### src/rtl/screen_pkg.sv
// Shared constants, state encoding and sizing helper for the screen frame-buffer scanner.
package screen_pkg;

  localparam int PIX_PER_WORD  = 16;
  localparam int WORDS_PER_ROW = 32;
  localparam int ROWS          = 256;
  localparam int SCREEN_WORDS  = WORDS_PER_ROW * ROWS;

  typedef enum logic {
    IDLE  = 1'b0,
    SHIFT = 1'b1
  } scan_state_t;

  // Counter width for a range of n values; never narrower than one bit.
  function automatic int cnt_width(input int n);
    return (n <= 1) ? 1 : $clog2(n);
  endfunction

endpackage

### src/rtl/screen_pos_counter.sv
// Bit / column / row position of the pixel currently presented, with frame-position markers.
module screen_pos_counter #(
  parameter int WORDS_PER_ROW = screen_pkg::WORDS_PER_ROW,
  parameter int ROWS          = screen_pkg::ROWS
) (
  input  logic clk,
  input  logic rst_n,
  input  logic clear,
  input  logic advance,
  output logic last_bit,
  output logic last_col,
  output logic last_row,
  output logic sof,
  output logic eol,
  output logic eof
);
  import screen_pkg::*;

  localparam int BIT_W = cnt_width(PIX_PER_WORD);
  localparam int COL_W = cnt_width(WORDS_PER_ROW);
  localparam int ROW_W = cnt_width(ROWS);

  logic [BIT_W-1:0] bit_idx_reg, bit_idx_next;
  logic [COL_W-1:0] col_reg, col_next;
  logic [ROW_W-1:0] row_reg, row_next;

  assign last_bit = (bit_idx_reg == BIT_W'(PIX_PER_WORD - 1));
  assign last_col = (col_reg == COL_W'(WORDS_PER_ROW - 1));
  assign last_row = (row_reg == ROW_W'(ROWS - 1));
  assign sof      = (bit_idx_reg == '0) && (col_reg == '0) && (row_reg == '0);
  assign eol      = last_bit && last_col;
  assign eof      = eol && last_row;

  always_comb begin
    bit_idx_next = bit_idx_reg;
    col_next     = col_reg;
    row_next     = row_reg;
    if (clear) begin
      bit_idx_next = '0;
      col_next     = '0;
      row_next     = '0;
    end else if (advance) begin
      if (last_bit) begin
        bit_idx_next = '0;
        // The end-of-frame advance wraps every counter back to (0,0,0).
        if (last_col) begin
          col_next = '0;
          row_next = last_row ? '0 : row_reg + 1'b1;
        end else begin
          col_next = col_reg + 1'b1;
        end
      end else begin
        bit_idx_next = bit_idx_reg + 1'b1;
      end
    end
  end

  always_ff @(posedge clk) begin
    if (!rst_n) begin
      bit_idx_reg <= '0;
      col_reg     <= '0;
      row_reg     <= '0;
    end else begin
      bit_idx_reg <= bit_idx_next;
      col_reg     <= col_next;
      row_reg     <= row_next;
    end
  end

endmodule

### src/rtl/screen_scanner.sv
// Read-side master that walks the screen region of word memory and streams it
// out as 1-bit pixels over a valid/ready handshake.
module screen_scanner #(
  parameter int ADDR_W        = 14,
  parameter int BASE          = 0,
  parameter int WORDS_PER_ROW = screen_pkg::WORDS_PER_ROW,
  parameter int ROWS          = screen_pkg::ROWS
) (
  input  logic              clk,
  input  logic              rst_n,
  input  logic              enable,
  output logic [ADDR_W-1:0] rd_addr,
  input  logic [15:0]       rd_data,
  output logic              pix_data,
  output logic              pix_valid,
  input  logic              pix_ready,
  output logic              pix_sof,
  output logic              pix_eol,
  output logic              pix_eof,
  output logic              busy
);
  import screen_pkg::*;

  localparam int FRAME_WORDS = WORDS_PER_ROW * ROWS;
  localparam logic [ADDR_W-1:0] BASE_ADDR = ADDR_W'(BASE);
  localparam logic [ADDR_W-1:0] LAST_ADDR = ADDR_W'(BASE + FRAME_WORDS - 1);

  scan_state_t state_reg, state_next;
  logic [PIX_PER_WORD-1:0] shreg_reg, shreg_next, shreg_shifted;
  logic [ADDR_W-1:0] rd_addr_reg, rd_addr_next;

  logic cnt_clear;
  logic cnt_advance;
  logic last_bit, last_col, last_row;
  logic pos_sof, pos_eol, pos_eof;

  // Step past the last screen word back to the start, never into the next region.
  function automatic logic [ADDR_W-1:0] next_addr(input logic [ADDR_W-1:0] a);
    return (a == LAST_ADDR) ? BASE_ADDR : a + 1'b1;
  endfunction

  genvar gi;
  generate
    for (gi = 0; gi < PIX_PER_WORD; gi++) begin : g_shift
      if (gi == PIX_PER_WORD - 1) begin : g_top
        assign shreg_shifted[gi] = 1'b0;
      end else begin : g_mid
        assign shreg_shifted[gi] = shreg_reg[gi+1];
      end
    end
  endgenerate

  screen_pos_counter #(
    .WORDS_PER_ROW (WORDS_PER_ROW),
    .ROWS          (ROWS)
  ) u_pos (
    .clk      (clk),
    .rst_n    (rst_n),
    .clear    (cnt_clear),
    .advance  (cnt_advance),
    .last_bit (last_bit),
    .last_col (last_col),
    .last_row (last_row),
    .sof      (pos_sof),
    .eol      (pos_eol),
    .eof      (pos_eof)
  );

  always_comb begin
    state_next   = state_reg;
    shreg_next   = shreg_reg;
    rd_addr_next = rd_addr_reg;
    cnt_clear    = 1'b0;
    cnt_advance  = 1'b0;
    case (state_reg)
      IDLE: begin
        rd_addr_next = BASE_ADDR;
        if (enable) begin
          shreg_next   = rd_data;
          rd_addr_next = next_addr(BASE_ADDR);
          cnt_clear    = 1'b1;
          state_next   = SHIFT;
        end
      end
      SHIFT: begin
        if (pix_ready) begin
          cnt_advance = 1'b1;
          if (!last_bit) begin
            shreg_next = shreg_shifted;
          end else if (!pos_eof || enable) begin
            // At end of frame rd_addr has already wrapped to BASE, so this
            // reload doubles as the start of the next frame.
            shreg_next   = rd_data;
            rd_addr_next = next_addr(rd_addr_reg);
          end else begin
            shreg_next   = '0;
            rd_addr_next = BASE_ADDR;
            state_next   = IDLE;
          end
        end
      end
      default: begin
        state_next   = IDLE;
        rd_addr_next = BASE_ADDR;
      end
    endcase
  end

  always_ff @(posedge clk) begin
    if (!rst_n) begin
      state_reg   <= IDLE;
      shreg_reg   <= '0;
      rd_addr_reg <= BASE_ADDR;
    end else begin
      state_reg   <= state_next;
      shreg_reg   <= shreg_next;
      rd_addr_reg <= rd_addr_next;
    end
  end

  assign busy      = (state_reg == SHIFT);
  assign pix_valid = busy;
  assign pix_data  = busy & shreg_reg[0];
  assign pix_sof   = busy & pos_sof;
  assign pix_eol   = busy & pos_eol;
  assign pix_eof   = busy & pos_eof;
  assign rd_addr   = rd_addr_reg;

  // Low bits of last_col / last_row only feed the marker decode inside the counter.
  logic unused_pos;
  assign unused_pos = last_col ^ last_row;

endmodule

### config.mk
export PLATFORM = asap7
export DESIGN_NAME = screen_scanner
export DESIGN_NICKNAME = d
export VERILOG_FILES = /design/src/rtl/screen_pkg.sv /design/src/rtl/screen_pos_counter.sv /design/src/rtl/screen_scanner.sv
export SDC_FILE = /design/constraint.sdc
export NUM_CORES = 1
export LEC_CHECK = 0
export ABC_AREA = 1
export BUFFER_PORTS_ARGS = -buffer_cell BUFx2_ASAP7_75t_R
export CORE_MARGIN = 0.5
export CORE_UTILIZATION = 35
export CORNER = WC
export CTS_CLUSTER_SIZE = 20
export DETAILED_ROUTE_END_ITERATION = 10
export HOLD_SLACK_MARGIN = 12.0
export SYNTH_ARGS = -nofsm -noshare
export SYNTH_HDL_FRONTEND = slang
export SYNTH_SLANG_ARGS = --single-unit
### constraint.sdc
# times in ps, capacitances in fF
create_clock -name clk -period 1060 [get_ports clk]
set_input_delay 0 -clock clk [delete_from_list [all_inputs] [get_ports clk]]
set_output_delay 0 -clock clk [all_outputs]
set_load 0.5 [all_outputs]
Word level (Yosys, flattened, before mapping). Cells that the tools add are included.

Memory bits (read-only): 0. Memories: 0. Word-level logic and storage cells: 59. Output and inout bits: 20. Memory bits (writable): 0. Bits of input ports: 20. Bits in latches: 0. Register bits after elaboration: 48.

Equality and inequality tests: 7. Shift-type cells: 0. Multiplexer cells: 22. Bitwise gates (word level): 6. Reductions and logical operators: 14. Div/mod/pow operators: 0. $lt $le $gt $ge: 0. $add $sub $neg: 4. Multipliers: 0.

Operators by type and width (count): $mux W16 (4); $mux W14 (4); $pmux W16 S2 (1); $pmux W14 S2 (1); $add A14 B1 Y14 const B (1); $eq A14 B13 Y1 const B (1); $add A8 B1 Y8 const B (1); $eq A8 B8 Y1 const B (1); $logic_not A8 Y1 (1); $mux W1 (8); $mux W8 (1); $reduce_and A2 Y1 (3); $add A5 B1 Y5 const B (1); $eq A5 B5 Y1 const B (1); $logic_not A5 Y1 (1); $mux W5 (1); $add A4 B1 Y4 const B (1); $and A1 B1 Y1 (4); $eq A4 B4 Y1 const B (1); $logic_and A1 B1 Y1 (4); $logic_not A4 Y1 (1); $mux W4 (1); $ne A2 B2 Y1 const B (2); $reduce_and A3 Y1 (1); other kinds (6) (7).

Logic depth before layout (Yosys ltp). Gate-level depths: netlist (run 1).

Depth in word-level cells: 9. Mapped depth: 10. Depth with buffers taken out: 9.

By module. From an unflattened synthesis (run 1), not the netlist that was laid out.

Cells, all modules: 330. Area, all modules: 45.081 um2.

Modules (own cells, without submodules): screen_scanner (seq. area each 9.040 um2, instances 1, area each 28.883 um2, cells an instance 206); screen_pos_counter (seq. area each 4.957 um2, instances 1, area each 16.198 um2, cells an instance 124).

Worst setup path before layout (run 1). No wires, ideal clock.

Kind: reg2reg. Start: register u_pos.bit_idx_reg[1]. End: register u_pos.row_reg[6]. Slack: 663.4 ps. Path buffers: 1. Library setup time: 29.8 ps. Cell stages (with the launch flop): 11. Arrival time: 366.8 ps. Path through: DFFHQNx1 -> NOR2x2 -> NAND2x2 -> INVx2 -> AND3x1 -> BUFx3 -> NAND2x2 -> NOR2x1 -> NAND2x1 -> INVx1 -> NOR2x1.

Word-level cells in the longest chain between the ends: 2.

RTL lines: start, declared (RTL line screen_pos_counter.sv:23) `logic [BIT_W-1:0] bit_idx_reg, bit_idx_next;`; start signal, assigned (RTL line screen_pos_counter.sv:64) `bit_idx_reg <= bit_idx_next;`; $eq A4 B4 Y1 (RTL line screen_pos_counter.sv:27) `assign last_bit = (bit_idx_reg == BIT_W'(PIX_PER_WORD - 1));`; $reduce_and A3 Y1 (no line); end signal, assigned (RTL line screen_pos_counter.sv:66) `row_reg <= row_next;`; end, declared (RTL line screen_pos_counter.sv:25) `logic [ROW_W-1:0] row_reg, row_next;`.

Every way passes these cells. A chain may end at the register's enable or synchronous reset.

Worst setup path after layout (run 1).
Start: register state_reg, in the netlist busy. End: register shreg_reg[10].

Word-level cells in the longest chain between the ends: 3.

RTL lines: start, declared (RTL line screen_scanner.sv:28) `scan_state_t state_reg, state_next;`; start signal, assigned (RTL line screen_scanner.sv:115) `state_reg <= state_next;`; $not A1 Y1; $ne A2 B2 Y1 (no line); $reduce_and A2 Y1 (no line); end signal, assigned (RTL line screen_scanner.sv:116) `shreg_reg <= shreg_next;`; end, declared (RTL line screen_scanner.sv:29) `logic [PIX_PER_WORD-1:0] shreg_reg, shreg_next, shreg_shifted;`.

Parallel ways exist; a longest one is shown, timed or not.

==> results.yml, run 1 <==
synthesis:
  syn-cell-area_sq_um: 38.2
  synth_seq_area_share: 0.366
  synth_area_leader_cell: "DFFHQNx1"
  synth-compound-area-share: 0.285
  synth_cell_type_count: 27
  synth_top_area_frac: 0.366
  synthSimpleGateAreaFrac: 0.247
  syn_area_per_cell_sq_um: 0.125
  ys_ff_latch: 48
  synth_xor_area_frac: 0.0210
  synthTopCellsByArea: "DFFHQNx1 (37%), AOI21x1 (9.1%), OAI21x1 (7.0%), NOR2x1 (6.9%), AO21x1 (6.2%)"
  syn-num-nets: 325
  synthAdderAreaFrac: 0
  syn-instance-count: 305
  synth_comb_area_leader: "compound AO/OA/AOI/OAI gates"
  yosys_warnings: 1
drt:
  drt_wl_total_microns: 673
  route.m4.wl_microns: 40
  route.detailed.drc: 0
  wl_m3_microns: 333
  drtPass1Iterations: 2
  routed-via-count: 2841
  drt_iter0_drc: 27
  viasPerCell: 5.82
  ant_nets: 0
  wl_m2_microns: 285
  routedWlPerCell_microns: 1.38
pwr:
  p_int_mw: 0.0672
  static-leakage-power_nw: 567
  combPwrFrac: 0.210
  power_density_mw_per_mm2: 1930
  pwr-share-seq: 0.501
  pwr-share-clk: 0.289
  p_sw_mw: 0.0255
  vdd_drop_max_mv: 0.716
  total_power_mw: 0.0933
  swShare: 0.273
finish:
  drive_gt1_frac: 0.405
  fill_cells: 568
  layout.nets: 431
  insertedDiodeCount: 0
  area.growth.synth_to_final_pct: 26.4
  largest_register_ffs: 16
  final_cells: 488
timing:
  timing.final.crit_share: 0.606
  rsz0062_at_grt: "false"
  finalCriticalPeriod_ps: 643
  hold_viol: 0
  tns_ps: 0
  drv_slew: 0
  whs_ps: 23.2
  tightest_slew_ps: 223
  finalClockSkew_ps: 9.82
  finalSetupViolCount: 0
  max_freq_mhz: 1560
  relSlewSlack: 0.304
floorplan:
  ioPinCount: 40
  die_area_sq_um: 131
  rows: 38
  die_w_microns: 11.5
  core-area_sq_um: 106
  initial_core_util: 0.360
  fp.dieH_microns: 11.5
place:
  port_buffers: 39
  place_congestion: 0.554
  dp_hpwl_microns: 463
  dp.cells: 407
global_routing:
  track_usage: 0.0654
  grt_first_pass_wirelength_microns: 1180
  grt_pass1_vias: 2876
  grt_max_degree: 22
  overflow: 0
clocking:
  tritoncts.num_buffers: 5
  clock_sinks: 48
  cts_setup_buffers: 0
  clockBufferDepth: 2
  h-tree-depth: 2
  clk_pin_slew_ps: 76
  cts_tree: "built"
  cts_root_buffer: "BUFx2"
  clock_latency_ps: 89
critical_path:
  cp.required_ps: 1131
  arrival_ps: 714
  crit_type: "reg -> reg"
  crit_path_end_kind: "register"
  cp_num_buf_inv: 2
  cp_cell_sequence: "NOR2x1 > NOR2x1 > INVx1 > OA21x2 > AOI21x1 > BUFx2"
  path_max_fanout: 21
  slowest_stage: "DFFHQNx2"
  critPathTopFamily: "simple AND/OR/NAND/NOR gates"
  cp_slowest_stage_delay_ps: 190
  start_kind: "register"
  path_common_cell: "NOR2x1"
hold_path:
  hold_path.class: "in -> reg"
flow_run:
  maxCapViolations: 0
run_status:
  outcome: "completed"
==> final timing paths <==
kind	from	to	slack, ps	cells after the start
max reg2reg	busy	shreg_reg[10]	417	6
min reg2reg	u_pos.row_reg[7]	u_pos.row_reg[7]	81	1
min	rd_data[11]	shreg_reg[11]	23	7
max	busy	shreg_reg[10]	417	6
==> through the flow <==
stage                     utilization  instance area [sq um]  setup WS (ps)
after detailed placement        0.395                   42.0            455
after CTS                       0.454                   48.3            419
after global placement          0.395                   42.0            469
after global routing            0.454                   48.3            390
after floorplan                     -                   38.2            663
final                           0.454                   48.3            417
==> power groups by stage <==
stage          sequential [mW]  combinational [mW]  clock (mW)
6_report                0.0468              0.0196      0.0270
5_1_grt                 0.0470              0.0206      0.0286
4_1_cts                 0.0468              0.0196      0.0275
3_5_place_dp            0.0485              0.0147           0
3_3_place_gp            0.0485              0.0146           0
2_1_floorplan           0.0475              0.0132           0
==> Yosys cell counts, drive strengths merged <==
cell / n
DFFHQN: 48
INV: 40
NOR2: 31
AOI21: 30
AO21: 27
NAND2: 24
OAI21: 23
OA21: 22
BUF: 13
AND3: 12
AND2: 11
AND4: 5
NAND3: 5
XOR2: 5
OR3: 4
NOR3: 3
AND5: 1
OA211: 1
==> tightest hold or removal path: cells and delay by family <==
family / cells / cell delay, ps
AO/OA/AOI/OAI: 2 / 21
buffers and inverters: 5 / 126
==> routing by layer <==
| layer | GRT usage | part of all wire | vias to the layer above |
|---|---|---|---|
| M7 | 0 | 0 | - |
| M6 | 0 | 0 | 0 |
| M5 | 0.0146 | 0.019 | 0 |
| M4 | 0.0205 | 0.059 | 23 |
| M3 | 0.134 | 0.49 | 103 |
| M2 | 0.150 | 0.42 | 1502 |
| M1 | - | - | 1213 |
==> cell usage in the layout (no fill, tap or decap), types with 4 or more instances in the layout <==
cell type  Yosys  final
BUFx2          8    117
XOR2x2         5      5
AND4x1         5      5
AND2x2        11     11
NOR2x1        30     30
OA21x2        22     22
INVx1         38     38
AND3x1        12     12
NAND3x1        4      4
AO21x1        27     27
NAND2x1       21     21
AOI21x1       30     30
OR3x1          4      4
OAI21x1       23     23
DFFHQNx1      48     47
==> timing repair <==
action / in CTS / in global routing
endpoints found under the hold margin: 30 / 0
hold buffers: 73 / 0
gates resized for setup: 0 / 0
==> cells by family after synthesis <==
logic type	Yosys count
AOI/OAI and AO/OA	103
and+or+nand+nor	96
buffers and inverters	53
DFF	48
xor gates and xnor gates	5
==> area by class of cell <==
cell class | instances | area (sq um) | share of cell area
Clock buffer | 6 | 0.802 | 0.0166
Clock inverter | 2 | 0.190 | 0.00392
Inverter | 40 | 1.81 | 0.0374
Multi-Input combinational cell | 204 | 21.2 | 0.438
Sequential cell | 48 | 14.0 | 0.290
Tap cell | 76 | 2.22 | 0.0458
Timing Repair Buffer | 112 | 8.16 | 0.169
Power figures use the tool's default switching activity.
==> inputs of run 2 (changes only) <==
Clock period 1060 ps to 570 ps, I/O delays scaled along.
==> run 2 against run 1 <==
Non-clock buffer count increased by 2. Sequential power rose by 83%. Critical path type unchanged. Hold slack better by 0.66 ps. Largest power group unchanged. Largest cell class unchanged. Setup slack worse by 330 ps. Via count up 0.77%.
==> results.yml, run 2 (synthesis results as in run 1) <==
finish:
  fill_cells: 603
  largest_register_ffs: 16
  final_util: 0.453
  area.growth.synth_to_final_pct: 26.1
  final_cell_mix: "BUFx2 (120), DFFHQNx1 (47), INVx1 (38)"
  drive_gt1_frac: 0.408
  layout.nets: 433
  insertedDiodeCount: 0
  layout_commonest_cell: "BUFx2"
  regArea_sq_um: 14.0
  multi_input_area_sq_um: 21.2
global_routing:
  overflow: 0
  track_usage: 0.0649
  grt_first_pass_wirelength_microns: 1170
  grt_max_degree: 20
  grt_pass1_vias: 2866
clocking:
  cts_root_buffer: "BUFx2"
  clk_pin_slew_ps: 70
  clock_latency_ps: 85
  cts_setup_buffers: 0
  clock_sinks: 48
  h-tree-depth: 2
  clockBufferDepth: 2
  postCtsResizedCells: 0
  cts_tree: "built"
  holdBufCountCts: 70
  tritoncts.num_buffers: 5
floorplan:
  core-area_sq_um: 106
  ioPinCount: 40
  die_area_sq_um: 131
  rows: 38
  initial_core_util: 0.360
  fp.dieH_microns: 11.5
  die_w_microns: 11.5
critical_path:
  reg2reg_depth: 9
  cp.required_ps: 634
  arrival_ps: 545
  crit_type: "reg -> reg"
  path_max_fanout: 16
  start_kind: "register"
  crit_path_end_kind: "register"
pwr:
  pwr-share-seq: 0.525
  total_power_mw: 0.163
  swShare: 0.277
  p_sw_mw: 0.0452
  combPwrFrac: 0.229
  pwr-share-clk: 0.246
  p_int_mw: 0.117
  power_density_mw_per_mm2: 3380
  vdd_drop_max_mv: 1.33
  static-leakage-power_nw: 562
place:
  port_buffers: 39
  dp_hpwl_microns: 473
  place_congestion: 0.536
timing:
  max_freq_mhz: 2080
  tightest_slew_ps: 177
  rsz0062_at_grt: "false"
  hold_viol: 0
  finalSetupViolCount: 0
  tns_ps: 0
  finalCriticalPeriod_ps: 481
  timing.final.crit_share: 0.844
  finalClockSkew_ps: 10.2
  drv_slew: 0
  relSlewSlack: 0.446
drt:
  routedWlPerCell_microns: 1.37
  drtPass1Iterations: 2
  routed-via-count: 2863
  route.detailed.drc: 0
  viasPerCell: 5.84
  drt_wl_total_microns: 672
  drt_iter0_drc: 30
  ant_nets: 0
flow_run:
  maxCapViolations: 0
run_status:
  outcome: "completed"
hold_path:
  holdPathStages: 5
  hold_path.class: "in -> reg"
## run 2: cell types whose count changed in the layout (fill, tap and decap cells not counted)
cell    previous run  this run
BUFx24             1         0
BUFx2            117       120
BUFx10             0         1
INVx6              1         0
## run 2: per-layer routing
| layer | vias to the layer above | wire (microns) | part of all wire | track usage |
|---|---|---|---|---|
| M5 | 0 | 11 | 0.016 | 0.0134 |
| M4 | 23 | 32 | 0.048 | 0.0169 |
| M3 | 79 | 336 | 0.50 | 0.137 |
| M2 | 1544 | 292 | 0.43 | 0.147 |
| M1 | 1217 | - | - | - |
| M7 | - | 0 | 0 | 0 |
| M6 | 0 | 0 | 0 | 0 |
## run 2: area by class of cell
type,instances,area share
Timing Repair Buffer,114,0.172
Multi-Input combinational cell,204,0.439
Clock inverter,1,0.00151
Tap cell,76,0.0460
Inverter,40,0.0375
Clock buffer,7,0.0133
Sequential cell,48,0.291
## run 2: path summary, 6_finish.rpt
| path | from | end | slack (ps) |
|---|---|---|---|
| setup / recovery | u_pos.bit_idx_reg[1] | shreg_reg[2] | 89 |
| setup reg to reg | u_pos.bit_idx_reg[1] | shreg_reg[2] | 89 |
| hold reg to reg | u_pos.col_reg[4] | u_pos.col_reg[4] | 80 |
| hold / removal | enable | rd_addr[0] | 24 |
## run 2: power by group through the flow
stage                     logic, mW  registers, mW  clock network (mW)
after global placement       0.0286         0.0887                   0
after CTS                    0.0372         0.0855              0.0407
after detailed placement     0.0286         0.0887                   0
final                        0.0373         0.0855              0.0400
after floorplan              0.0243         0.0883                   0
after global routing         0.0393         0.0858              0.0426
## run 2: through the flow
stage	instances	hold WS, ps	instance area (sq um)	worst slack [ps]
after detailed placement	410	32.8	42.3	135
after global routing	490	19.8	48.2	65.3
after CTS	488	12.2	48.1	89.5
final	490	23.8	48.2	89.1
after global placement	410	32.5	42.3	147
after floorplan	305	3.06	38.2	173
## run 2: worst max-delay path, stage by stage (launching register included)
cell and delay, ps:
DFFHQNx1 119, NOR2x2 35, NAND2x2 36, INVx2 26, NAND3x1 35, OA21x2 92, OAI21x1 30, BUFx2 37
AOI21x1 17, BUFx2 28
==> inputs of run 3 (changes only) <==
Settings changed: ABC_AREA 1 to 0.
Clock period 570 ps to 447 ps, I/O delays scaled along.
==> run 3 against run 2 <==
The flow now finishes with violations (setup timing). Clock skew decreased by 0.72 ps. Non-clock buffer count increased by 9. Hold slack got worse by 1.6 ps. Combinational power increased by 13%. Critical path depth decreased by 3. Count of clock-buffer cells in the layout decreased by 2. Register-to-register slack got worse by 92 ps. Clock power increased by 12%. Sequential share of layout area about the same. Routed wire length increased by 11%. Design area decreased by 0.15%. Critical endpoint is now u_pos.row_reg[7]. Largest power group unchanged.
==> results.yml, run 3 <==
global_routing:
  grt_pass1_vias: 2893
  track_usage: 0.0678
  grt_first_pass_wirelength_microns: 1210
  grt_max_degree: 33
  overflow: 0
clocking:
  clock_sinks: 48
  cts_tree: "built"
  tritoncts.num_buffers: 5
  clk_pin_slew_ps: 73
  cts_root_buffer: "BUFx2"
  clockBufferDepth: 2
  h-tree-depth: 2
  clock_latency_ps: 89
synthesis:
  synth_top_area_frac: 0.357
  ys_dominant_reg_cell: "DFFHQNx1"
  syn-instance-count: 304
  synth.most_common_cell: "DFFHQNx1"
  synth_area_leader_cell: "DFFHQNx1"
  syn_area_per_cell_sq_um: 0.129
  syn-num-nets: 324
  yosys_warnings: 1
  ys_ff_latch: 48
  syn-cell-area_sq_um: 39.2
  synth_seq_area_share: 0.357
  synth_cell_type_count: 30
  synthTopCellsByArea: "DFFHQNx1 (36%), OA211x2 (5.4%), OA21x2 (5.2%), NAND2x1 (5.1%), AO21x1 (4.7%)"
  synth_common_cells: "DFFHQNx1 (48), NAND2x1 (23), AO21x1 (21), NOR2x1 (20), OA21x2 (20)"
  async_reset_ff_frac: 0
timing:
  tightest_slew_ps: 148
  hold_viol: 0
  drv_slew: 0
  finalSetupViolCount: 2
  rsz0062_at_grt: "true"
  relSlewSlack: 0.539
  finalCriticalPeriod_ps: 450
  layout_setup_ws_ps: -3.21
  whs_ps: 22.2
  finalClockSkew_ps: 9.47
  timing.final.crit_share: 1.01
  max_freq_mhz: 2220
critical_path:
  arrival_ps: 524
  path_max_fanout: 4
  cp.required_ps: 521
  crit_path_end_kind: "register"
  start_kind: "register"
  crit_type: "reg -> reg"
hold_path:
  hold_path.class: "in -> reg"
finish:
  area.growth.synth_to_final_pct: 22.9
  layout.nets: 424
  largest_register_ffs: 16
  multi_input_area_sq_um: 21.4
  final_cell_mix: "BUFx2 (120), DFFHQNx1 (47), NAND2x1 (23)"
  insertedDiodeCount: 0
  regArea_sq_um: 14.0
  fill_cells: 603
  drive_gt1_frac: 0.528
  layout_commonest_cell: "BUFx2"
run_status:
  outcome: "finished with violations"
  violations: "setup timing"
floorplan:
  die_area_sq_um: 134
  fp.dieH_microns: 11.6
  initial_core_util: 0.353
  ioPinCount: 40
  die_w_microns: 11.6
  core-area_sq_um: 111
  rows: 39
pwr:
  total_power_mw: 0.197
  vdd_drop_max_mv: 2.09
  power_density_mw_per_mm2: 4100
  static-leakage-power_nw: 616
drt:
  drt_wl_total_microns: 744
  route.detailed.drc: 0
  drtPass1Iterations: 4
  routed-via-count: 2977
  drt_iter0_drc: 77
  ant_nets: 0
  routedWlPerCell_microns: 1.54
  viasPerCell: 6.16
place:
  port_buffers: 39
  place_congestion: 0.525
  pre_cts_ws_ps: 3.26
  dp_hpwl_microns: 499
flow_run:
  maxCapViolations: 0
-- run 3: cell count changes after synthesis, moves of 10 or more --
cell     delta
AOI21x1    -29
NOR2x1     -10
OA211x2    +17
OR3x1      +12
OAI21x1    -13
INVx1      -21
BUFx6f     +11
-- run 3: report_power, final --
group | internal, mW | total, mW | switching [mW] | leakage [nW]
logic | 0.0234 | 0.0422 | 0.0183 | 481
registers | 0.106 | 0.110 | 0.00382 | 126
clock network | 0.0115 | 0.0450 | 0.0334 | 7.90
total | 0.141 | 0.197 | 0.0555 | 616
-- run 3: per-layer routing --
layer	global-route usage	up-vias	wire (microns)
M7	0	-	0
M6	0	0	0
M5	0.0169	0	18
M4	0.0185	32	42
M3	0.149	109	387
M2	0.144	1584	296
M1	-	1252	-
-- run 3: cells by family after synthesis --
group / after synthesis / share of synthesized area
AOI/OAI and AO/OA: 75 / 0.210
buffers and inverters: 49 / 0.103
DFF: 48 / 0.357
xor gates and xnor gates: 10 / 0.0409
and+or+nand+nor: 122 / 0.289
-- run 3: metrics by stage --
step | std cells | cell area (sq um) | TNS, ps | util
floorplan | 304 | 39.2 | -295 | -
global placement | 422 | 43.5 | 0 | 0.392
detailed placement | 422 | 43.5 | 0 | 0.392
CTS | 476 | 47.5 | -12.2 | 0.428
global route | 483 | 48.1 | -61.8 | 0.434
finish | 483 | 48.1 | -4.83 | 0.434
-- run 3: worst max-delay path, cell delays in order (launching register included) --
cell,delay (ps)
DFFHQNx1,95
OR5x1,83
BUFx2,44
OR5x2,89
OR3x1,50
XOR2x2,49
AND2x2,28
-- run 3: area by class of cell --
cell class / instances / area share
clock inverter: 3 / 0.00454
clock buffer: 5 / 0.00757
timing repair buffer: 123 / 0.190
inverter: 17 / 0.0154
multi-input combinational: 209 / 0.444
sequential: 48 / 0.291
tap: 78 / 0.0472
-- run 3: final timing paths --
path	from	end	slack, ps	cells after the start
setup reg to reg	u_pos.col_reg[3]	u_pos.row_reg[7]	-3	6
hold reg to reg	rd_addr[13]	rd_addr[13]	98	2
setup / recovery	u_pos.col_reg[3]	u_pos.row_reg[7]	-3	6
hold / removal	enable	busy	22	5
-- run 3: timing repair --
item / in CTS / in global routing
hold endpoints to repair: 28 / 1
setup buffers: 8 / 4
hold buffers: 38 / 1
pin swaps: 5 / 5
endpoints found under the setup margin: 8 / 24
cloned: 0 / 2
resized for setup: 2 / 4
